**src/rtl/multicycle_controller_pkg.sv**
```systemverilog
// Shared types and encodings for the multicycle ARM control unit.
// Covers FSM states, ALU and operand-select codes, and data-processing command decode.
package multicycle_pkg;

   typedef enum logic [3:0] {
      FETCH, DECODE, MEMADR, MEMRD, MEMWB, MEMWR, EXECUTER, EXECUTEI, ALUWB, BRANCH
   } state_t;

   localparam state_t RESET_STATE = FETCH;

   localparam logic [3:0] ALU_ADD = 4'b0000;
   localparam logic [3:0] ALU_SUB = 4'b0001;
   localparam logic [3:0] ALU_AND = 4'b0010;
   localparam logic [3:0] ALU_ORR = 4'b0011;
   localparam logic [3:0] ALU_EOR = 4'b0100;
   localparam logic [3:0] ALU_MOV = 4'b0101;

   localparam logic [1:0] OP_DP  = 2'b00;
   localparam logic [1:0] OP_MEM = 2'b01;
   localparam logic [1:0] OP_BR  = 2'b10;

   typedef enum logic [3:0] {
      COND_EQ, COND_NE, COND_CS, COND_CC, COND_MI, COND_PL, COND_VS, COND_VC,
      COND_HI, COND_LS, COND_GE, COND_LT, COND_GT, COND_LE, COND_AL, COND_NV
   } cond_t;

   localparam logic [1:0] RES_ALUOUT = 2'b00;
   localparam logic [1:0] RES_DATA   = 2'b01;
   localparam logic [1:0] RES_ALU    = 2'b10;

   localparam logic [1:0] SRCB_WD   = 2'b00;
   localparam logic [1:0] SRCB_IMM  = 2'b01;
   localparam logic [1:0] SRCB_FOUR = 2'b10;

   localparam logic [1:0] IMM_DP  = 2'b00;
   localparam logic [1:0] IMM_MEM = 2'b01;
   localparam logic [1:0] IMM_BR  = 2'b10;

   localparam logic [3:0] CMD_AND = 4'b0000;
   localparam logic [3:0] CMD_EOR = 4'b0001;
   localparam logic [3:0] CMD_SUB = 4'b0010;
   localparam logic [3:0] CMD_ADD = 4'b0100;
   localparam logic [3:0] CMD_CMP = 4'b1010;
   localparam logic [3:0] CMD_ORR = 4'b1100;
   localparam logic [3:0] CMD_MOV = 4'b1101;

   typedef struct packed {
      logic       ok;     // supported command
      logic       arith;  // C and V are meaningful
      logic       cmp;    // flags only, no register write
      logic [3:0] alu;
   } dp_dec_t;

   typedef struct packed {
      logic       pc_write;
      logic       adr_src;
      logic       mem_write;
      logic       ir_write;
      logic       reg_write;
      logic [1:0] result_src;
      logic       alu_src_a;
      logic [1:0] alu_src_b;
      logic [3:0] alu_control;
      logic [1:0] imm_src;
      logic [1:0] reg_src;
   } ctrl_t;

   function automatic dp_dec_t dp_decode(input logic [3:0] cmd);
      dp_dec_t d;
      d = '{ok: 1'b1, arith: 1'b0, cmp: 1'b0, alu: ALU_ADD};
      case (cmd)
         CMD_ADD: d.arith = 1'b1;
         CMD_SUB: begin d.alu = ALU_SUB; d.arith = 1'b1; end
         CMD_AND: d.alu = ALU_AND;
         CMD_ORR: d.alu = ALU_ORR;
         CMD_EOR: d.alu = ALU_EOR;
         CMD_MOV: d.alu = ALU_MOV;
         CMD_CMP: begin d.alu = ALU_SUB; d.arith = 1'b1; d.cmp = 1'b1; end
         default: d.ok = 1'b0;
      endcase
      return d;
   endfunction

endpackage

```
**src/rtl/multicycle_controller_if.sv**
```systemverilog
// Control/status bundle between the multicycle controller and the datapath.
interface multicycle_controller_if;
   logic [3:0] Cond;
   logic [1:0] Op;
   logic [5:0] Funct;
   logic [3:0] Rd;
   logic [3:0] ALUFlags;
   logic       PCWrite;
   logic       AdrSrc;
   logic       MemWrite;
   logic       IRWrite;
   logic       RegWrite;
   logic [1:0] ResultSrc;
   logic       ALUSrcA;
   logic [1:0] ALUSrcB;
   logic [3:0] ALUControl;
   logic [1:0] ImmSrc;
   logic [1:0] RegSrc;
   logic [3:0] Flags;

   modport slave (
      input  Cond, Op, Funct, Rd, ALUFlags,
      output PCWrite, AdrSrc, MemWrite, IRWrite, RegWrite, ResultSrc,
             ALUSrcA, ALUSrcB, ALUControl, ImmSrc, RegSrc, Flags
   );

   modport master (
      output Cond, Op, Funct, Rd, ALUFlags,
      input  PCWrite, AdrSrc, MemWrite, IRWrite, RegWrite, ResultSrc,
             ALUSrcA, ALUSrcB, ALUControl, ImmSrc, RegSrc, Flags
   );
endinterface

```
**src/rtl/multicycle_controller_cond_unit.sv**
```systemverilog
// NZCV flags register with gated writes and condition-code evaluation.
module cond_unit
   import multicycle_pkg::*;
(
   input  logic       clk,
   input  logic       rst,
   input  logic [3:0] i_cond,
   input  logic [3:0] i_alu_flags,
   input  logic [1:0] i_flag_w,    // [1]: N,Z  [0]: C,V
   output logic       o_cond_ex,
   output logic [3:0] o_flags
);
   logic [3:0] r_flags;
   logic       w_n, w_z, w_c, w_v;
   logic       w_cond_ex;

   assign {w_n, w_z, w_c, w_v} = r_flags;

   always_comb begin
      w_cond_ex = 1'b0;
      case (cond_t'(i_cond))
         COND_EQ: w_cond_ex = w_z;
         COND_NE: w_cond_ex = ~w_z;
         COND_CS: w_cond_ex = w_c;
         COND_CC: w_cond_ex = ~w_c;
         COND_MI: w_cond_ex = w_n;
         COND_PL: w_cond_ex = ~w_n;
         COND_VS: w_cond_ex = w_v;
         COND_VC: w_cond_ex = ~w_v;
         COND_HI: w_cond_ex = w_c & ~w_z;
         COND_LS: w_cond_ex = ~w_c | w_z;
         COND_GE: w_cond_ex = (w_n == w_v);
         COND_LT: w_cond_ex = (w_n != w_v);
         COND_GT: w_cond_ex = ~w_z & (w_n == w_v);
         COND_LE: w_cond_ex = w_z | (w_n != w_v);
         COND_AL: w_cond_ex = 1'b1;
         default: w_cond_ex = 1'b0;
      endcase
   end

   always_ff @(posedge clk) begin
      if (rst) begin
         r_flags <= 4'b0000;
      end else begin
         if (i_flag_w[1] && w_cond_ex) r_flags[3:2] <= i_alu_flags[3:2];
         if (i_flag_w[0] && w_cond_ex) r_flags[1:0] <= i_alu_flags[1:0];
      end
   end

   assign o_cond_ex = w_cond_ex;
   assign o_flags   = r_flags;
endmodule

```
**src/rtl/multicycle_controller.sv**
```systemverilog
// Multicycle ARM control unit: main FSM plus per-state datapath enables and selects.
module multicycle_controller
   import multicycle_pkg::*;
(
   input  logic                   clk,
   input  logic                   rst,
   multicycle_controller_if.slave bus
);
   state_t     r_state;
   dp_dec_t    w_dp;
   ctrl_t      w_ctl;
   logic       w_cond_ex;
   logic [1:0] w_flag_w;
   logic       w_dp_we;
   logic       w_exec;

   assign w_dp    = dp_decode(bus.Funct[4:1]);
   assign w_exec  = (r_state == EXECUTER) || (r_state == EXECUTEI);
   assign w_dp_we = w_cond_ex & w_dp.ok & ~w_dp.cmp;

   // CMP writes flags regardless of S; unsupported commands write nothing.
   always_comb begin
      w_flag_w = 2'b00;
      if (w_exec && !rst && w_dp.ok && (bus.Funct[0] || w_dp.cmp))
         w_flag_w = {1'b1, w_dp.arith};
   end

   cond_unit u_cond (
      .clk         (clk),
      .rst         (rst),
      .i_cond      (bus.Cond),
      .i_alu_flags (bus.ALUFlags),
      .i_flag_w    (w_flag_w),
      .o_cond_ex   (w_cond_ex),
      .o_flags     (bus.Flags)
   );

   always_ff @(posedge clk) begin
      if (rst) begin
         r_state <= RESET_STATE;
      end else begin
         case (r_state)
            FETCH:  r_state <= DECODE;
            DECODE: begin
               case (bus.Op)
                  OP_MEM:  r_state <= MEMADR;
                  OP_DP:   r_state <= bus.Funct[5] ? EXECUTEI : EXECUTER;
                  OP_BR:   r_state <= BRANCH;
                  default: r_state <= FETCH;
               endcase
            end
            MEMADR:   r_state <= bus.Funct[0] ? MEMRD : MEMWR;
            MEMRD:    r_state <= MEMWB;
            EXECUTER: r_state <= ALUWB;
            EXECUTEI: r_state <= ALUWB;
            default:  r_state <= FETCH;
         endcase
      end
   end

   always_comb begin
      w_ctl = '0;
      case (r_state)
         FETCH: begin
            w_ctl.ir_write    = 1'b1;
            w_ctl.pc_write    = 1'b1;
            w_ctl.alu_src_a   = 1'b1;
            w_ctl.alu_src_b   = SRCB_FOUR;
            w_ctl.alu_control = ALU_ADD;
            w_ctl.result_src  = RES_ALU;
         end
         DECODE: begin
            w_ctl.alu_src_a   = 1'b1;
            w_ctl.alu_src_b   = SRCB_FOUR;
            w_ctl.alu_control = ALU_ADD;
            w_ctl.result_src  = RES_ALU;
            w_ctl.reg_src     = {(bus.Op == OP_MEM) && !bus.Funct[0], bus.Op == OP_BR};
         end
         MEMADR: begin
            w_ctl.alu_src_b   = SRCB_IMM;
            w_ctl.alu_control = bus.Funct[3] ? ALU_ADD : ALU_SUB;
            w_ctl.imm_src     = IMM_MEM;
         end
         MEMRD: w_ctl.adr_src = 1'b1;
         MEMWB: begin
            w_ctl.result_src = RES_DATA;
            w_ctl.reg_write  = w_cond_ex;
         end
         MEMWR: begin
            w_ctl.adr_src   = 1'b1;
            w_ctl.mem_write = w_cond_ex;
         end
         EXECUTER: begin
            w_ctl.alu_src_b   = SRCB_WD;
            w_ctl.alu_control = w_dp.alu;
         end
         EXECUTEI: begin
            w_ctl.alu_src_b   = SRCB_IMM;
            w_ctl.imm_src     = IMM_DP;
            w_ctl.alu_control = w_dp.alu;
         end
         ALUWB: begin
            w_ctl.result_src = RES_ALUOUT;
            w_ctl.reg_write  = w_dp_we;
            w_ctl.pc_write   = w_dp_we && (bus.Rd == 4'd15);
         end
         BRANCH: begin
            w_ctl.alu_src_b  = SRCB_IMM;
            w_ctl.imm_src    = IMM_BR;
            w_ctl.result_src = RES_ALU;
            w_ctl.reg_src    = 2'b01;
            w_ctl.pc_write   = w_cond_ex;
         end
         default: w_ctl = '0;
      endcase
   end

   // Reset forces every state-changing enable low, even mid-instruction.
   assign bus.PCWrite    = w_ctl.pc_write  & ~rst;
   assign bus.MemWrite   = w_ctl.mem_write & ~rst;
   assign bus.IRWrite    = w_ctl.ir_write  & ~rst;
   assign bus.RegWrite   = w_ctl.reg_write & ~rst;
   assign bus.AdrSrc     = w_ctl.adr_src;
   assign bus.ResultSrc  = w_ctl.result_src;
   assign bus.ALUSrcA    = w_ctl.alu_src_a;
   assign bus.ALUSrcB    = w_ctl.alu_src_b;
   assign bus.ALUControl = w_ctl.alu_control;
   assign bus.ImmSrc     = w_ctl.imm_src;
   assign bus.RegSrc     = w_ctl.reg_src;
endmodule

```
**src/flat_wrapper.sv**
```systemverilog
// flat-port wrapper written by rule: the top's interface ports become plain ports
module multicycle_controller_flat import multicycle_pkg::*;
  (clk, rst, bus_Cond, bus_Op, bus_Funct, bus_Rd, bus_ALUFlags, bus_PCWrite, bus_AdrSrc, bus_MemWrite, bus_IRWrite, bus_RegWrite, bus_ResultSrc, bus_ALUSrcA, bus_ALUSrcB, bus_ALUControl, bus_ImmSrc, bus_RegSrc, bus_Flags);
  multicycle_controller_if bus_i ();
  input  logic clk;
  input  logic rst;
  input wire logic [$bits(bus_i.Cond)-1:0] bus_Cond;
  input wire logic [$bits(bus_i.Op)-1:0] bus_Op;
  input wire logic [$bits(bus_i.Funct)-1:0] bus_Funct;
  input wire logic [$bits(bus_i.Rd)-1:0] bus_Rd;
  input wire logic [$bits(bus_i.ALUFlags)-1:0] bus_ALUFlags;
  output wire logic [$bits(bus_i.PCWrite)-1:0] bus_PCWrite;
  output wire logic [$bits(bus_i.AdrSrc)-1:0] bus_AdrSrc;
  output wire logic [$bits(bus_i.MemWrite)-1:0] bus_MemWrite;
  output wire logic [$bits(bus_i.IRWrite)-1:0] bus_IRWrite;
  output wire logic [$bits(bus_i.RegWrite)-1:0] bus_RegWrite;
  output wire logic [$bits(bus_i.ResultSrc)-1:0] bus_ResultSrc;
  output wire logic [$bits(bus_i.ALUSrcA)-1:0] bus_ALUSrcA;
  output wire logic [$bits(bus_i.ALUSrcB)-1:0] bus_ALUSrcB;
  output wire logic [$bits(bus_i.ALUControl)-1:0] bus_ALUControl;
  output wire logic [$bits(bus_i.ImmSrc)-1:0] bus_ImmSrc;
  output wire logic [$bits(bus_i.RegSrc)-1:0] bus_RegSrc;
  output wire logic [$bits(bus_i.Flags)-1:0] bus_Flags;
  assign bus_i.Cond = bus_Cond;
  assign bus_i.Op = bus_Op;
  assign bus_i.Funct = bus_Funct;
  assign bus_i.Rd = bus_Rd;
  assign bus_i.ALUFlags = bus_ALUFlags;
  assign bus_PCWrite = bus_i.PCWrite;
  assign bus_AdrSrc = bus_i.AdrSrc;
  assign bus_MemWrite = bus_i.MemWrite;
  assign bus_IRWrite = bus_i.IRWrite;
  assign bus_RegWrite = bus_i.RegWrite;
  assign bus_ResultSrc = bus_i.ResultSrc;
  assign bus_ALUSrcA = bus_i.ALUSrcA;
  assign bus_ALUSrcB = bus_i.ALUSrcB;
  assign bus_ALUControl = bus_i.ALUControl;
  assign bus_ImmSrc = bus_i.ImmSrc;
  assign bus_RegSrc = bus_i.RegSrc;
  assign bus_Flags = bus_i.Flags;
  multicycle_controller u_core (.clk(clk), .rst(rst), .bus(bus_i));
endmodule
```
**config.mk**
```make
export PLATFORM = ihp-sg13g2
export DESIGN_NAME = multicycle_controller_flat
export DESIGN_NICKNAME = d
export VERILOG_FILES = /design/src/rtl/multicycle_controller_pkg.sv /design/src/rtl/multicycle_controller_if.sv /design/src/rtl/multicycle_controller_cond_unit.sv /design/src/rtl/multicycle_controller.sv /design/src/flat_wrapper.sv
export SDC_FILE = /design/constraint.sdc
export NUM_CORES = 1
export LEC_CHECK = 0
export ABC_AREA = 1
export BUFFER_PORTS_ARGS = -buffer_cell sg13g2_buf_1
export CORE_ASPECT_RATIO = 0.7
export CORE_MARGIN = 20
export CORE_UTILIZATION = 25
export CTS_BUF_LIST = sg13g2_buf_16
export DETAILED_ROUTE_END_ITERATION = 6
export PLACE_DENSITY = 0.56
export SLEW_MARGIN = 20
export SYNTH_ARGS = -nofsm -noshare
export SYNTH_HDL_FRONTEND = slang
export SYNTH_SLANG_ARGS = --single-unit
```
**constraint.sdc**
```tcl
create_clock -name clk -period 1 [get_ports clk]
set_input_delay 0.15 -clock clk [delete_from_list [all_inputs] [get_ports clk]]
set_output_delay 0.15 -clock clk [all_outputs]
set_load 0.02 [all_outputs]
```
**ihp-sg13g2_excerpts/config.mk**
```make
# From ihp-sg13g2/config.mk (excerpt)
# A value set with ?= is a default, which the design's own settings replace.
export DONT_USE_CELLS += \
sg13g2_lgcp_1 \
sg13g2_sighold \
sg13g2_slgcp_1 \
sg13g2_dfrbp_2
export IO_PLACER_V ?= Metal2
export IO_PLACER_H ?= Metal3
export MIN_ROUTING_LAYER    ?= Metal2
export MAX_ROUTING_LAYER    ?= Metal5
```
**ihp-sg13g2_excerpts/tech.lef**
```lef
# From ihp-sg13g2/lef/sg13g2_tech.lef (excerpt)
LAYER Metal2
  TYPE ROUTING ;
  DIRECTION VERTICAL ;
  PITCH 0.48 ;
  WIDTH 0.20 ;
END Metal2
LAYER Metal3
  TYPE ROUTING ;
  DIRECTION HORIZONTAL ;
  PITCH 0.42 ;
  WIDTH 0.20 ;
END Metal3
LAYER Metal4
  TYPE ROUTING ;
  DIRECTION VERTICAL ;
  PITCH 0.48 ;
  WIDTH 0.20 ;
END Metal4
LAYER Metal5
  TYPE ROUTING ;
  DIRECTION HORIZONTAL ;
  PITCH 0.42 ;
  WIDTH 0.20 ;
END Metal5
# From ihp-sg13g2/lef/sg13g2_stdcell.lef (excerpt)
SITE CoreSite
  CLASS CORE ;
  SIZE 0.48 BY 3.78 ;
END CoreSite
```
**ihp-sg13g2_excerpts/setRC.tcl**
```tcl
# From ihp-sg13g2/setRC.tcl (excerpt)
# kohm/um and pF/um, for estimates until the routed wires are extracted.
set_layer_rc -layer Metal2 -resistance 2.53519E-03 -capacitance 1.69121E-04
set_layer_rc -layer Metal3 -resistance 1.54329E-03 -capacitance 1.82832E-04
set_layer_rc -layer Metal4 -resistance 6.31424E-04 -capacitance 1.66454E-04
set_layer_rc -layer Metal5 -resistance 6.84051E-04 -capacitance 8.57431E-05
set_wire_rc -signal -resistance 2.07259E-03 -capacitance 1.73072E-04
set_wire_rc -clock -resistance 2.48603E-03 -capacitance 1.44812E-04
```
**ihp-sg13g2_excerpts/cells.lib**
```liberty
/* Parts of the Liberty data used for synthesis and timing (excerpt, values as in the source). It
   holds, for a selection of cell families, the type with the most total area after synthesis (run
   1). It also covers part of the worst setup path after synthesis (run 1). Some of that path's arcs
   have their delay table, with only the index points near the path's slews and loads. Of an arc's
   conditions, only those that set its delay on the path are kept. Everything else is left out. */
/* ihp-sg13g2/lib/sg13g2_stdcell_typ_1p20V_25C.lib */
library (sg13g2_stdcell_typ_1p20V_25C) {
  delay_model : table_lookup;
  capacitive_load_unit (1,pf);
  leakage_power_unit : "1pW";
  time_unit : "1ns";
  voltage_unit : "1V";
  nom_temperature : 25;
  nom_voltage : 1.2;
  operating_conditions (sg13g2_stdcell_typ_1p20V_25C) {
    process : 1;
    temperature : 25;
    voltage : 1.2;
  }
  lu_table_template (TIMING_DELAY_7x7ds1) {
    variable_1 : input_net_transition;
    variable_2 : total_output_net_capacitance;
  }
  cell (sg13g2_a21oi_1) {
    area : 9.072;
    cell_leakage_power : 114.477;
    pin (Y) {
      direction : "output";
      function : "!((A1*A2)+B1)";
      max_capacitance : 0.3;
    }
    pin (A1) {
      direction : "input";
      capacitance : 0.00301392;
    }
    pin (A2) {
      direction : "input";
      capacitance : 0.00304949;
    }
    pin (B1) {
      direction : "input";
      capacitance : 0.00287829;
    }
  }
  cell (sg13g2_a21oi_2) {
    area : 14.5152;
    pin (Y) {
      direction : "output";
      function : "!((A1*A2)+B1)";
      max_capacitance : 0.6;
      timing () {
        related_pin : "A1";
        timing_sense : negative_unate;
        timing_type : combinational;
        cell_rise (TIMING_DELAY_7x7ds1) {
          index_1 ("0.0186, 0.0966, 0.174");
          index_2 ("0.001, 0.0468");
          values ( \
            "0.0426892, 0.17852", \
            "0.0672979, 0.210893", \
            "0.0802396, 0.238021" \
          );
        }
      }
    }
    pin (A1) {
      direction : "input";
      capacitance : 0.00581304;
    }
    pin (A2) {
      direction : "input";
      capacitance : 0.00608028;
    }
    pin (B1) {
      direction : "input";
      capacitance : 0.00564011;
    }
  }
  cell (sg13g2_dfrbpq_1) {
    area : 48.9888;
    cell_leakage_power : 510.516;
    pin (Q) {
      direction : "output";
      function : "IQ";
      max_capacitance : 0.3;
      timing () {
        related_pin : "CLK";
        timing_sense : non_unate;
        timing_type : rising_edge;
        cell_rise (TIMING_DELAY_7x7ds1) {
          index_1 ("0.0186, 0.0966, 0.174");
          index_2 ("0.0234, 0.039");
          values ( \
            "0.221556, 0.264872", \
            "0.259702, 0.303134", \
            "0.28525, 0.328671" \
          );
        }
      }
    }
    pin (CLK) {
      direction : "input";
      capacitance : 0.00276968;
    }
    pin (D) {
      direction : "input";
      capacitance : 0.00141962;
    }
    pin (RESET_B) {
      direction : "input";
      capacitance : 0.00508666;
    }
    ff (IQ,IQN) {
      clear : "RESET_B'";
      clocked_on : "CLK";
      next_state : "D";
    }
  }
  cell (sg13g2_inv_1) {
    area : 5.4432;
    cell_leakage_power : 63.0032;
    pin (Y) {
      direction : "output";
      function : "!(A)";
      max_capacitance : 0.3;
    }
    pin (A) {
      direction : "input";
      capacitance : 0.00286745;
    }
  }
  cell (sg13g2_nand2_1) {
    area : 7.2576;
    cell_leakage_power : 81.2456;
    pin (Y) {
      direction : "output";
      function : "!(A*B)";
      max_capacitance : 0.3;
      timing () {
        related_pin : "A";
        timing_sense : negative_unate;
        timing_type : combinational;
        cell_fall (TIMING_DELAY_7x7ds1) {
          index_1 ("0.0186, 0.0966");
          index_2 ("0.001, 0.0234, 0.039");
          values ( \
            "0.0301493, 0.124142, 0.187883", \
            "0.0529312, 0.165599, 0.230177" \
          );
        }
      }
    }
    pin (A) {
      direction : "input";
      capacitance : 0.00288593;
    }
    pin (B) {
      direction : "input";
      capacitance : 0.00297812;
    }
  }
  cell (sg13g2_nor2_1) {
    area : 7.2576;
    cell_leakage_power : 82.9235;
    pin (Y) {
      direction : "output";
      function : "!(A+B)";
      max_capacitance : 0.3;
    }
    pin (A) {
      direction : "input";
      capacitance : 0.00304068;
    }
    pin (B) {
      direction : "input";
      capacitance : 0.00291906;
    }
  }
  cell (sg13g2_or2_1) {
    area : 9.072;
    pin (X) {
      direction : "output";
      function : "(A+B)";
      max_capacitance : 0.3;
      timing () {
        related_pin : "B";
        timing_sense : positive_unate;
        timing_type : combinational;
        cell_fall (TIMING_DELAY_7x7ds1) {
          index_1 ("0.0186, 0.0966");
          index_2 ("0.001, 0.0234, 0.039");
          values ( \
            "0.0860163, 0.150795, 0.186651", \
            "0.117977, 0.183621, 0.219802" \
          );
        }
      }
    }
    pin (A) {
      direction : "input";
      capacitance : 0.00246875;
    }
    pin (B) {
      direction : "input";
      capacitance : 0.00229712;
    }
  }
  cell (sg13g2_xor2_1) {
    area : 14.5152;
    pin (X) {
      direction : "output";
      function : "(A^B)";
      max_capacitance : 0.3;
      timing () {
        related_pin : "A";
        timing_sense : positive_unate;
        timing_type : combinational;
        when : "!B";
        cell_rise (TIMING_DELAY_7x7ds1) {
          index_1 ("0.0186, 0.0966, 0.174, 0.3294");
          index_2 ("0.001, 0.0234, 0.039");
          values ( \
            "0.0718354, 0.20564, 0.296091", \
            "0.108702, 0.241829, 0.332504", \
            "0.133612, 0.266107, 0.356604", \
            "0.170334, 0.302101, 0.392365" \
          );
        }
      }
    }
    pin (A) {
      direction : "input";
      capacitance : 0.00574527;
    }
    pin (B) {
      direction : "input";
      capacitance : 0.00513561;
    }
  }
}
```
# The excerpt's cells in the synthesized netlist (run 1)
synth_cell_usage:
  columns: ["cell", "n", "area_um2"]
  rows:
  - ["dfrbpq_1", 8, 391.9]
  - ["nand2_1", 25, 181.4]
  - ["inv_1", 23, 125.2]
  - ["nor2_1", 12, 87.1]
  - ["a21oi_1", 5, 45.4]
  - ["a21oi_2", 2, 29.0]
  - ["xor2_1", 2, 29.0]
  - ["or2_1", 1, 9.1]
  - ["types not in the excerpt (20)", 66, 649.5]
  - ["all cells", 144, 1547.6]

# Slew, load and delay along the worst setup path after synthesis (run 1)
# OpenSTA, ideal clock, no wires.
synth_launch:
  path_kind: "register to output"
  launch_clk_at_ns: 0.0000
synth_path_arcs:
  columns: ["cell", "pins", "edge_in_out", "in_slew_ns", "load_pF", "cell_delay_ns", "t_out_ns"]
  rows:
  - ["dfrbpq_1", "CLK to Q", "rise to rise", 0.0000, 0.0378, 0.2523, 0.2523]
  - ["xor2_1", "A to X", "rise to rise", 0.1607, 0.0029, 0.1407, 0.3931]
  - ["nand2_1", "A to Y", "rise to fall", 0.0645, 0.0057, 0.0655, 0.4586]
  - ["nand2_1", "A to Y", "fall to rise", 0.0522, 0.0029, 0.0381, 0.4967]
  - ["nand2_1", "A to Y", "rise to fall", 0.0329, 0.0028, 0.0424, 0.5390]
  - ["nand3_1", "A to Y", "fall to rise", 0.0316, 0.0060, 0.0444, 0.5834]
  - ["nand2_2", "B to Y", "rise to fall", 0.0479, 0.0055, 0.0528, 0.6362]
  - ["nand2_2", "A to Y", "fall to rise", 0.0350, 0.0234, 0.0591, 0.6953]
  - ["nand3_1", "A to Y", "rise to fall", 0.0623, 0.0053, 0.0855, 0.7808]
  - ["or2_1", "B to X", "fall to fall", 0.0752, 0.0059, 0.1234, 0.9042]
  - ["a21oi_2", "A1 to Y", "fall to rise", 0.0372, 0.0200, 0.1057, 1.0099]
synth_capture:
  t_arrival_ns: 1.0099
  t_required_ns: 0.8500
  slack_ns: -0.1599

==> flow_metrics.py, run 1 <==
metrics = {
    "worst_setup_path": {
        "timing.critical_path.from_type": "flop",
        "maximum_fanout_along_the_worst_path": 6,
        "cpPeakStageDelay_ns": 0.22,
        "critical_path.endpoint_type": "output port",
        "critical_path.most_common_cell": "nand2_1",
        "worst-setup-path-type": "reg -> out",
        "critical_path.slowest_cell": "dfrbpq_2",
        "cpLargestDelayFamily": "simple AND/OR/NAND/NOR gates",
        "worst-endpoint-required_ns": 0.85,
        "timing.reg2reg.setup_slack_ns": -0.27,
        "crit_chain": "xor2_1, nand2_1, nand2_1, nand2_1, nand3_1, nand2_2, nand2_2, nand3_1, or2_1, a21oi_2, buf_8",
        "worst-path-buf-inv": 1,
        "critPathArrivalTime_ns": 1.20,
    },
    "power": {
        "comb_power_share_pct": 26.8,
        "power_per_cell_area_mw_per_mm2": 509.8,
        "p_clk_share_pct": 39.9,
        "pwr-share-seq_pct": 33.4,
        "vdd.ir_drop.worst_uv": 6774,
        "switchingPower_w": 0.0003267,
        "power_leakage_nw": 198.3,
        "swShare_pct": 23.59,
        "internal-power_w": 0.001058,
    },
    "floorplan": {
        "die_width_um": 134.0,
        "top_level_ports": 44,
        "design.core.area_mm2": 0.005661,
        "floorplan.die_area_mm2": 0.01419,
        "die_h_um": 105.8,
        "initial_core_util_pct": 27.34,
        "num_rows": 16,
        "tapCellCount": 0,
    },
    "timing": {
        "min_period_over_period_pct": 134.8,
        "rsz_0062_raised_after_global_routing": "true",
        "worst_clock_skew_ns": 0.001550,
        "setup_slack_ns": -0.3483,
        "hold_violations": 0,
        "max_slew_margin_pct": 90.85,
        "tightest_slew_ns": 0.2294,
        "period_needed_ns": 1.348,
        "max_clock_freq_mhz": 741.7,
        "endpoints_failing_setup": 16,
        "final.setup.tns_ns": -2.456,
        "fanout_violations": 0,
        "slew_viol_final": 0,
    },
    "synthesis": {
        "post-synth-top-area-cell": "dfrbpq_1",
        "synth_top_area_share_pct": 25.32,
        "postSynth.topFlopCell": "dfrbpq_1",
        "ys_ff_latch": 8,
        "seq_area_frac_synth_pct": 25.32,
        "post_synth_instance_area_mm2": 0.001548,
        "syn-mean-instance-area_um2": 10.75,
        "synth.yosys.warnings": 1,
        "synth.top_cells.by_area": "dfrbpq_1, nand2_1, nand3_1",
        "yosys.cell_types.count": 28,
        "syn-instance-count": 144,
    },
    "drt": {
        "vias_per_cell": 4.906,
        "detail_route.wirelength_um": 5022,
        "first_iter_violations": 69,
        "route.vias.total": 1256,
        "avgRoutedWirePerCell_um": 19.62,
        "drt_pass1_iterations": 4,
        "postRouteAntennaNets": 0,
        "route.detailed.drc": 0,
    },
    "placement": {
        "io_buffers": 42,
        "dp_hpwl_um": 4189,
        "total_cell_area_at_the_placement_stage_mm2": 0.002344,
        "gp_routability_congestion": 0.4832,
        "dp_worst_setup_slack_ns": -0.2309,
    },
    "min_path": {
        "min_path_type": "in -> reg",
    },
    "global_route": {
        "grt_util_all_layers_pct": 4.993,
        "grt_first_pass_wirelength_um": 7768,
        "first_global_vias": 1264,
        "antenna_found_initial": 0,
        "pin_count_of_the_biggest_net_entering_global_routing": 7,
        "grt_remaining_overflow": 0,
    },
    "status": {
        "result_of_the_run": "complete, but fails checks",
        "violations": "setup timing",
    },
    "clock_tree": {
        "clock_sink_count": 8,
        "hold_buffers": 0,
        "htree_levels": 1,
        "cts_buffers": 3,
        "clock-root-buffer": "buf_16",
        "cts_tree": "built",
        "worst_skew_pair.late_latency_ns": 0.12,
        "clockBufferDepth": 2,
        "path_clk_slew_ns": 0.02,
    },
    "finish": {
        "postLayoutCellArea_mm2": 0.002716,
        "layout.nets": 280,
        "final_layout_size_suffix_gt1_share_pct": 33.59,
        "filler_cell_count": 367,
        "multi_input_comb_area_mm2": 0.001022,
        "diodes": 0,
        "final_core_utilization_pct": 47.98,
        "layout-area-overhead-vs-synth_pct": 75.50,
        "sequential_cell_area_um2": 402.8,
    },
    "run": {
        "cap_viol_max_count": 0,
    },
}
worst register-to-register path: stages (launching register included):
cell and delay [ns]:
dfrbpq_2 0.22, xor2_1 0.12, nand2_1 0.08, nand2_1 0.05, nand2_1 0.05, nand3_1 0.05, nand2_2 0.06, nand2_2 0.05
buf_2 0.09, buf_8 0.08, nand2_2 0.04, nor2b_2 0.08, buf_1 0.09, nor2_1 0.03, nor3_1 0.07
registers in the layout, summed over array words and instances (netlist names):
register	count
u_core.r_state	4
u_core.u_cond.o_flags	4
power groups by stage:
stage | Sequential, W | Clock [W] | Combinational, W
final | 0.000462 | 0.000552 | 0.000370
after global routing | 0.000464 | 0.000575 | 0.000410
after CTS | 0.000461 | 0.000561 | 0.000332
after detailed placement | 0.000463 | 0 | 0.000301
after global placement | 0.000463 | 0 | 0.000302
after floorplan | 0.000464 | 0 | 0.000156
through the flow:
step	total power, W	hold WS [ns]	cells
2_1_floorplan	0.0006196	0.2087	151
3_5_place_dp	0.0007646	0.3456	248
4_1_cts	0.001354	0.2161	254
5_1_grt	0.001448	0.2264	256
3_3_place_gp	0.0007646	0.3457	248
6_report	0.001385	0.2188	256
final cells by class:
class / instances / share of cell area [%]
flip-flops and latches: 8 / 14.83
repair buffers: 104 / 32.80
multi-input cells: 101 / 37.61
clock buffers: 3 / 5.010
tie cells: 9 / 2.405
inverters: 31 / 7.348
per-layer routing:
metal	GRT usage, %	vias up	wire [um]
Metal1	-	680	-
Metal2	11.65	527	2505
Metal3	8.535	41	2323
Metal4	0.2051	8	174
Metal5	0	-	18
synth_stat cells (2+ instances only):
library cell / n
nor3_2: 3
a21oi_1: 5
inv_1: 23
buf_1: 2
dfrbpq_1: 8
nand4_1: 3
a21oi_2: 2
nor2b_1: 2
inv_2: 7
xor2_1: 2
nand2_1: 25
nor2_2: 4
nand2_2: 7
nor2_1: 12
o21ai_1: 4
nor3_1: 7
nand3_1: 16
nor4_1: 2
path summary, 6_finish.rpt:
check,from,to,cells after the start
worst min-delay path,bus_ALUFlags[2],u_core.u_cond.o_flags[2],3
worst max register to register,u_core.u_cond.o_flags[3],u_core.u_cond.o_flags[2],14
worst min register to register,u_core.u_cond.o_flags[3],u_core.u_cond.o_flags[3],2
worst max-delay path,u_core.u_cond.o_flags[3],bus_PCWrite,11
kinds of logic (layout without fill, tap and decap cells):
logic type | after synthesis | after routing | synth area share (%)
buffers and inverters | 33 | 138 | 13.01
DFF | 8 | 8 | 25.32
other | 2 | 9 | 0.9379
and+or+nand+nor | 85 | 85 | 49.24
AOI/OAI and AO/OA | 14 | 14 | 9.611
xor gates and xnor gates | 2 | 2 | 1.876
cell usage in the layout (no fill, tap or decap):
cell type	instances
nor2_2	10
a21o_1	1
dfrbpq_1	2
nand4_1	3
buf_16	3
and3_1	1
a21oi_1	4
nor3_2	7
a221oi_1	1
or2_1	1
buf_8	5
xor2_1	2
nor2_1	6
o21ai_1	4
tielo	1
nor4_2	1
buf_4	2
nand2b_1	1
a22oi_1	1
nor3_1	3
nand2_1	21
nor2b_2	1
dfrbpq_2	6
inv_2	14
nor4_1	1
nand2_2	11
tiehi	8
nand3_1	16
buf_1	75
nor2b_1	2
inv_4	1
a21oi_2	3
buf_2	22
inv_1	16
repair_timing:
item | CTS | global route
pin swaps | 1 | 3
setup buffers | 3 | 3
resized for setup | 19 | 30
setup endpoints to repair | 19 | 25
No activity file was read; power rests on OpenSTA's default activity.
==> run 2: changes to the inputs <==
--- a/config.mk
+++ b/config.mk
@@ -9,8 +9,7 @@
 export BUFFER_PORTS_ARGS = -buffer_cell sg13g2_buf_1
-export CORE_ASPECT_RATIO = 0.7
 export CORE_MARGIN = 20
-export CORE_UTILIZATION = 25
+export CORE_UTILIZATION = 30
 export CTS_BUF_LIST = sg13g2_buf_16
 export DETAILED_ROUTE_END_ITERATION = 6
-export PLACE_DENSITY = 0.56
+export PLACE_DENSITY = 0.63
 export SLEW_MARGIN = 20
==> constraint.sdc (replaced) <==
create_clock -name clk -period 1 [get_ports clk]
set_input_delay 0.1 -clock clk [delete_from_list [all_inputs] [get_ports clk]]
set_output_delay 0.1 -clock clk [all_outputs]
set_load 0.02 [all_outputs]
==> flow_metrics.py, run 2 (synthesized netlist as in run 1, its figures left out) <==
metrics = {
    "worst_setup_path": {
        "critPathArrivalTime_ns": 1.15,
        "worst-endpoint-required_ns": 0.90,
        "critical_path.endpoint_type": "output port",
        "timing.critical_path.from_type": "flop",
        "cpPeakStageDelay_ns": 0.21,
        "worst-setup-path-type": "reg -> out",
        "critical_path.slowest_cell": "dfrbpq_2",
        "critical_path.most_common_cell": "nand2_1",
        "maximum_fanout_along_the_worst_path": 5,
        "crit_chain": "xor2_1, nand2_1, nand2_1, nand2_1, nand3_1, nand2_2, nand2_2, nand3_1, or2_1, a21oi_2, buf_8",
    },
    "drt": {
        "route.vias.total": 1166,
        "first_iter_violations": 55,
        "drt_pass1_iterations": 4,
        "vias_per_cell": 4.645,
        "avgRoutedWirePerCell_um": 17.86,
        "detail_route.wirelength_um": 4483,
        "postRouteAntennaNets": 0,
        "route.detailed.drc": 0,
    },
    "clock_tree": {
        "path_clk_slew_ns": 0.02,
        "clock-root-buffer": "buf_16",
        "cts_tree": "built",
        "htree_levels": 1,
        "cts_buffers": 3,
        "worst_skew_pair.late_latency_ns": 0.12,
        "clockBufferDepth": 2,
        "clock_sink_count": 8,
    },
    "timing": {
        "period_needed_ns": 1.246,
        "endpoints_failing_setup": 10,
        "max_clock_freq_mhz": 802.5,
        "slew_viol_final": 0,
        "hold_violations": 0,
        "final.setup.tns_ns": -1.268,
        "fanout_violations": 0,
        "max_slew_margin_pct": 89.86,
        "setup_slack_ns": -0.2461,
        "worst_clock_skew_ns": 0.0005803,
        "rsz_0062_raised_after_global_routing": "true",
        "min_period_over_period_pct": 124.6,
        "tightest_slew_ns": 0.2543,
    },
    "finish": {
        "final_core_utilization_pct": 54.29,
        "final_common_cell": "buf_1",
        "postLayoutCellArea_mm2": 0.002642,
        "layout.nets": 274,
        "layout_common_cells": "buf_1, nand2_1, nand3_1, inv_1, inv_2",
        "filler_cell_count": 318,
        "diodes": 0,
        "layout-area-overhead-vs-synth_pct": 70.69,
        "final_layout_size_suffix_gt1_share_pct": 30.28,
    },
    "power": {
        "power_per_cell_area_mw_per_mm2": 519.9,
        "vdd.ir_drop.worst_uv": 17440,
        "power_leakage_nw": 151.4,
        "p_total_w": 0.001374,
    },
    "floorplan": {
        "initial_core_util_pct": 31.80,
        "top_level_ports": 44,
        "die_h_um": 111.8,
        "num_rows": 18,
        "floorplan.die_area_mm2": 0.01250,
        "tapCellCount": 0,
        "die_width_um": 111.8,
        "design.core.area_mm2": 0.004866,
    },
    "run": {
        "cap_viol_max_count": 0,
    },
    "global_route": {
        "pin_count_of_the_biggest_net_entering_global_routing": 7,
        "first_global_vias": 1147,
        "antenna_found_initial": 0,
        "grt_remaining_overflow": 0,
        "grt_util_all_layers_pct": 5.046,
        "grt_first_pass_wirelength_um": 6976,
    },
    "min_path": {
        "min_path_type": "in -> reg",
    },
    "placement": {
        "dp_worst_setup_slack_ns": -0.1500,
        "gp_routability_congestion": 0.5315,
        "dp_hpwl_um": 3589,
        "io_buffers": 42,
        "total_cell_area_at_the_placement_stage_mm2": 0.002223,
    },
    "status": {
        "violations": "setup timing",
        "result_of_the_run": "complete, but fails checks",
    },
}
==> run 2: metal layers <==
layer | vias up | global-route usage (%) | routed length [um]
Metal1 | 673 | - | -
Metal3 | 20 | 6.605 | 1581
Metal2 | 473 | 14.72 | 2800
Metal5 | - | 0 | 0
Metal4 | 0 | 0 | 102
==> run 2: per-stage QoR <==
stage | std cells | hold WS [ns]
global placement | 232 | 0.2905
floorplan | 151 | 0.1587
global route | 251 | 0.1703
CTS | 247 | 0.1616
detailed placement | 232 | 0.2899
finish | 251 | 0.1664
==> run 2: power breakdown <==
part | switching (W) | total (W) | internal, W
Sequential | 0.00000615 | 0.000460 | 0.000454
Combinational | 0.000196 | 0.000354 | 0.000158
Clock | 0.000120 | 0.000559 | 0.000439
Total | 0.000323 | 0.00137 | 0.00105
==> run 2: worst paths after layout <==
| check | from | end | slack (ns) | cells after the start |
|---|---|---|---|---|
| max | u_core.u_cond.o_flags[0] | bus_PCWrite | -0.25 | 11 |
| min | bus_ALUFlags[2] | u_core.u_cond.o_flags[2] | 0.17 | 3 |
| max reg2reg | u_core.u_cond.o_flags[0] | u_core.u_cond.o_flags[1] | -0.15 | 12 |
| min reg2reg | u_core.u_cond.o_flags[2] | u_core.u_cond.o_flags[2] | 0.40 | 3 |
==> run 2: worst max-delay path, delay by kind of cell, from the launching register on <==
kind	cells	cell delay, ns
and+or+nand+nor	8	0.53
xor gates and xnor gates	1	0.12
AOI/OAI and AO/OA	1	0.08
DFF	1	0.21
buffers and inverters	1	0.09
==> run 2: timing repair <==
item                       in CTS  in global routing
hold buffers                    0                  0
gates resized for setup        23                 21
setup buffers                  11                  5
setup endpoints to repair      13                 19
pin swaps                       6                 13
==> run 2: layout make-up <==
class	count	area [um2]	area share (%)
Clock buffer	3	136.1	5.151
Clock inverter	1	5.443	0.2060
Tie cell	9	65.32	2.473
Sequential cell	8	401.0	15.18
Timing Repair Buffer	98	818.3	30.98
Inverter	31	201.4	7.624
Multi-Input combinational cell	101	1014	38.39
==> run 3: changes to the inputs <==
Settings changed: PLACE_DENSITY 0.63 to 0.65.
==> flow_metrics.py, run 3 (synthesized netlist as in run 1, its figures left out) <==
metrics = {
    "status": {
        "result_of_the_run": "complete, but fails checks",
        "violations": "setup timing",
    },
    "finish": {
        "final_core_utilization_pct": 57.46,
        "final_layout_size_suffix_gt1_share_pct": 34.23,
        "sequential_cell_area_um2": 402.8,
        "layout_common_cells": "buf_1, nand2_1, buf_2, nand3_1, inv_1",
        "layout.nets": 283,
        "diodes": 0,
        "filler_cell_count": 293,
        "final_cells": 260,
        "layout-area-overhead-vs-synth_pct": 80.66,
        "final_common_cell": "buf_1",
        "multi_input_comb_area_mm2": 0.001041,
        "postLayoutCellArea_mm2": 0.002796,
    },
    "clock_tree": {
        "worst_skew_pair.late_latency_ns": 0.12,
        "clock_sink_count": 8,
        "clockBufferDepth": 2,
        "htree_levels": 1,
        "cts_tree": "built",
        "clock-root-buffer": "buf_16",
        "path_clk_slew_ns": 0.02,
        "cts_buffers": 3,
    },
    "drt": {
        "drt_pass1_iterations": 4,
        "first_iter_violations": 59,
        "detail_route.wirelength_um": 4687,
        "postRouteAntennaNets": 0,
        "wl_metal3_um": 1666,
        "vias_per_cell": 4.623,
        "dr.max_layer_used": "Metal4",
        "avgRoutedWirePerCell_um": 18.03,
        "route.vias.total": 1202,
        "dr_wl_metal4_um": 25,
        "route.detailed.drc": 0,
        "route.layer.metal2.wl_um": 2995,
    },
    "global_route": {
        "antenna_found_initial": 0,
        "first_global_vias": 1171,
        "grt_util_all_layers_pct": 5.138,
        "grt_first_pass_wirelength_um": 6984,
        "pin_count_of_the_biggest_net_entering_global_routing": 8,
        "grt_remaining_overflow": 0,
    },
    "timing": {
        "max_clock_freq_mhz": 790.3,
        "slew_viol_final": 0,
        "endpoints_failing_setup": 15,
        "final.setup.tns_ns": -1.338,
        "fanout_violations": 0,
        "rsz_0062_raised_after_global_routing": "true",
        "worst_clock_skew_ns": 0.0002750,
        "hold_violations": 0,
        "tightest_slew_ns": 0.2899,
        "period_needed_ns": 1.265,
        "min_period_over_period_pct": 126.5,
        "max_slew_margin_pct": 88.44,
        "setup_slack_ns": -0.2654,
        "whs_ns": 0.1647,
    },
    "worst_setup_path": {
        "worst-path-buf-inv": 2,
        "endpoint_of_the_worst_register_to_register_path": "u_core.u_cond.o_flags[0]",
        "timing.reg2reg.setup_slack_ns": -0.14,
        "critical_path.endpoint_type": "output port",
        "worst-endpoint-required_ns": 0.90,
        "maximum_fanout_along_the_worst_path": 5,
        "timing.critical_path.from_type": "flop",
        "worst-setup-path-type": "reg -> out",
        "critical_path.most_common_cell": "nand2_2",
        "critical_path.slowest_cell": "dfrbpq_2",
        "cpLargestDelayFamily": "simple AND/OR/NAND/NOR gates",
        "reg2reg_depth": 13,
        "worst_r2r_startpoint": "u_core.u_cond.o_flags[0]",
        "critPathArrivalTime_ns": 1.17,
        "critical_path_cell_count": 12,
        "cpPeakStageDelay_ns": 0.21,
        "crit_chain": "inv_2, nand2_2, nand2_2, nand2_2, nand3_1, a21oi_2, nand2_2, nand2_2, nand3_1, or2_1, a21oi_2, buf_8",
    },
    "floorplan": {
        "initial_core_util_pct": 31.80,
        "die_width_um": 111.8,
        "num_rows": 18,
        "floorplan.die_area_mm2": 0.01250,
        "tapCellCount": 0,
        "die_h_um": 111.8,
        "design.core.area_mm2": 0.004866,
        "top_level_ports": 44,
    },
    "power": {
        "power_per_cell_area_mw_per_mm2": 505.6,
        "vdd.ir_drop.worst_uv": 11100,
        "power_leakage_nw": 147.0,
    },
    "placement": {
        "io_buffers": 42,
        "gp_routability_congestion": 0.5358,
        "total_cell_area_at_the_placement_stage_mm2": 0.002253,
        "dp_hpwl_um": 3627,
        "dp_cell_count": 238,
    },
    "min_path": {
        "whs_path_depth": 3,
        "worstHoldEndpoint": "u_core.u_cond.o_flags[2]",
        "min_path_type": "in -> reg",
        "hold_start": "bus_ALUFlags[2]",
    },
    "run": {
        "cap_viol_max_count": 0,
    },
}
==> run 3: tightest hold or removal path: cells and delay by family <==
kind,cells,cell delay (ns)
buf+inv,1,0.05
simple gates,2,0.10
==> run 3: power breakdown <==
part	switching [W]	total, W	internal (W)
Sequential	0.00000883	0.000465	0.000456
Combinational	0.000210	0.000393	0.000183
Clock	0.000117	0.000556	0.000439
==> run 3: worst max path at each step <==
stage	endpoint	startpoint
after floorplan	bus_PCWrite	u_core.u_cond.o_flags[0]
after global placement	bus_PCWrite	bus_Cond[1]
after detailed placement	bus_PCWrite	bus_Cond[1]
after CTS	bus_PCWrite	u_core.u_cond.o_flags[0]
after global routing	bus_PCWrite	u_core.u_cond.o_flags[0]
final	bus_PCWrite	u_core.u_cond.o_flags[0]
==> run 3: what timing repair did <==
action                     in CTS  in global routing
hold buffers                    0                  0
pin swaps                       8                 15
setup buffers                  13                 11
setup endpoints to repair      16                 22
cloned                          0                  0
hold endpoints to repair        0                  0
gates resized for setup        25                 34
==> run 3: cell type report <==
| type | instances | share of cell area, % |
|---|---|---|
| clock buffer | 3 | 4.867 |
| clock inverter | 1 | 0.1947 |
| inverter | 31 | 7.333 |
| multi-input combinational | 101 | 37.25 |
| sequential | 8 | 14.41 |
| tie | 9 | 2.336 |
| timing repair buffer | 107 | 33.61 |
==> run 3: routing by layer <==
| layer | up-vias | GRT usage [%] |
|---|---|---|
| Metal5 | - | 0 |
| Metal4 | 0 | 0 |
| Metal3 | 12 | 7.097 |
| Metal2 | 502 | 14.48 |
| Metal1 | 688 | - |
==> run 3: stage by stage <==
step / setup slack (ns) / total power, W
2_1_floorplan: -0.04554 / 0.0006164
3_3_place_gp: -0.1657 / 0.0007446
3_5_place_dp: -0.1849 / 0.0007455
4_1_cts: -0.2683 / 0.001355
5_1_grt: -0.3796 / 0.001474
6_report: -0.2654 / 0.001414
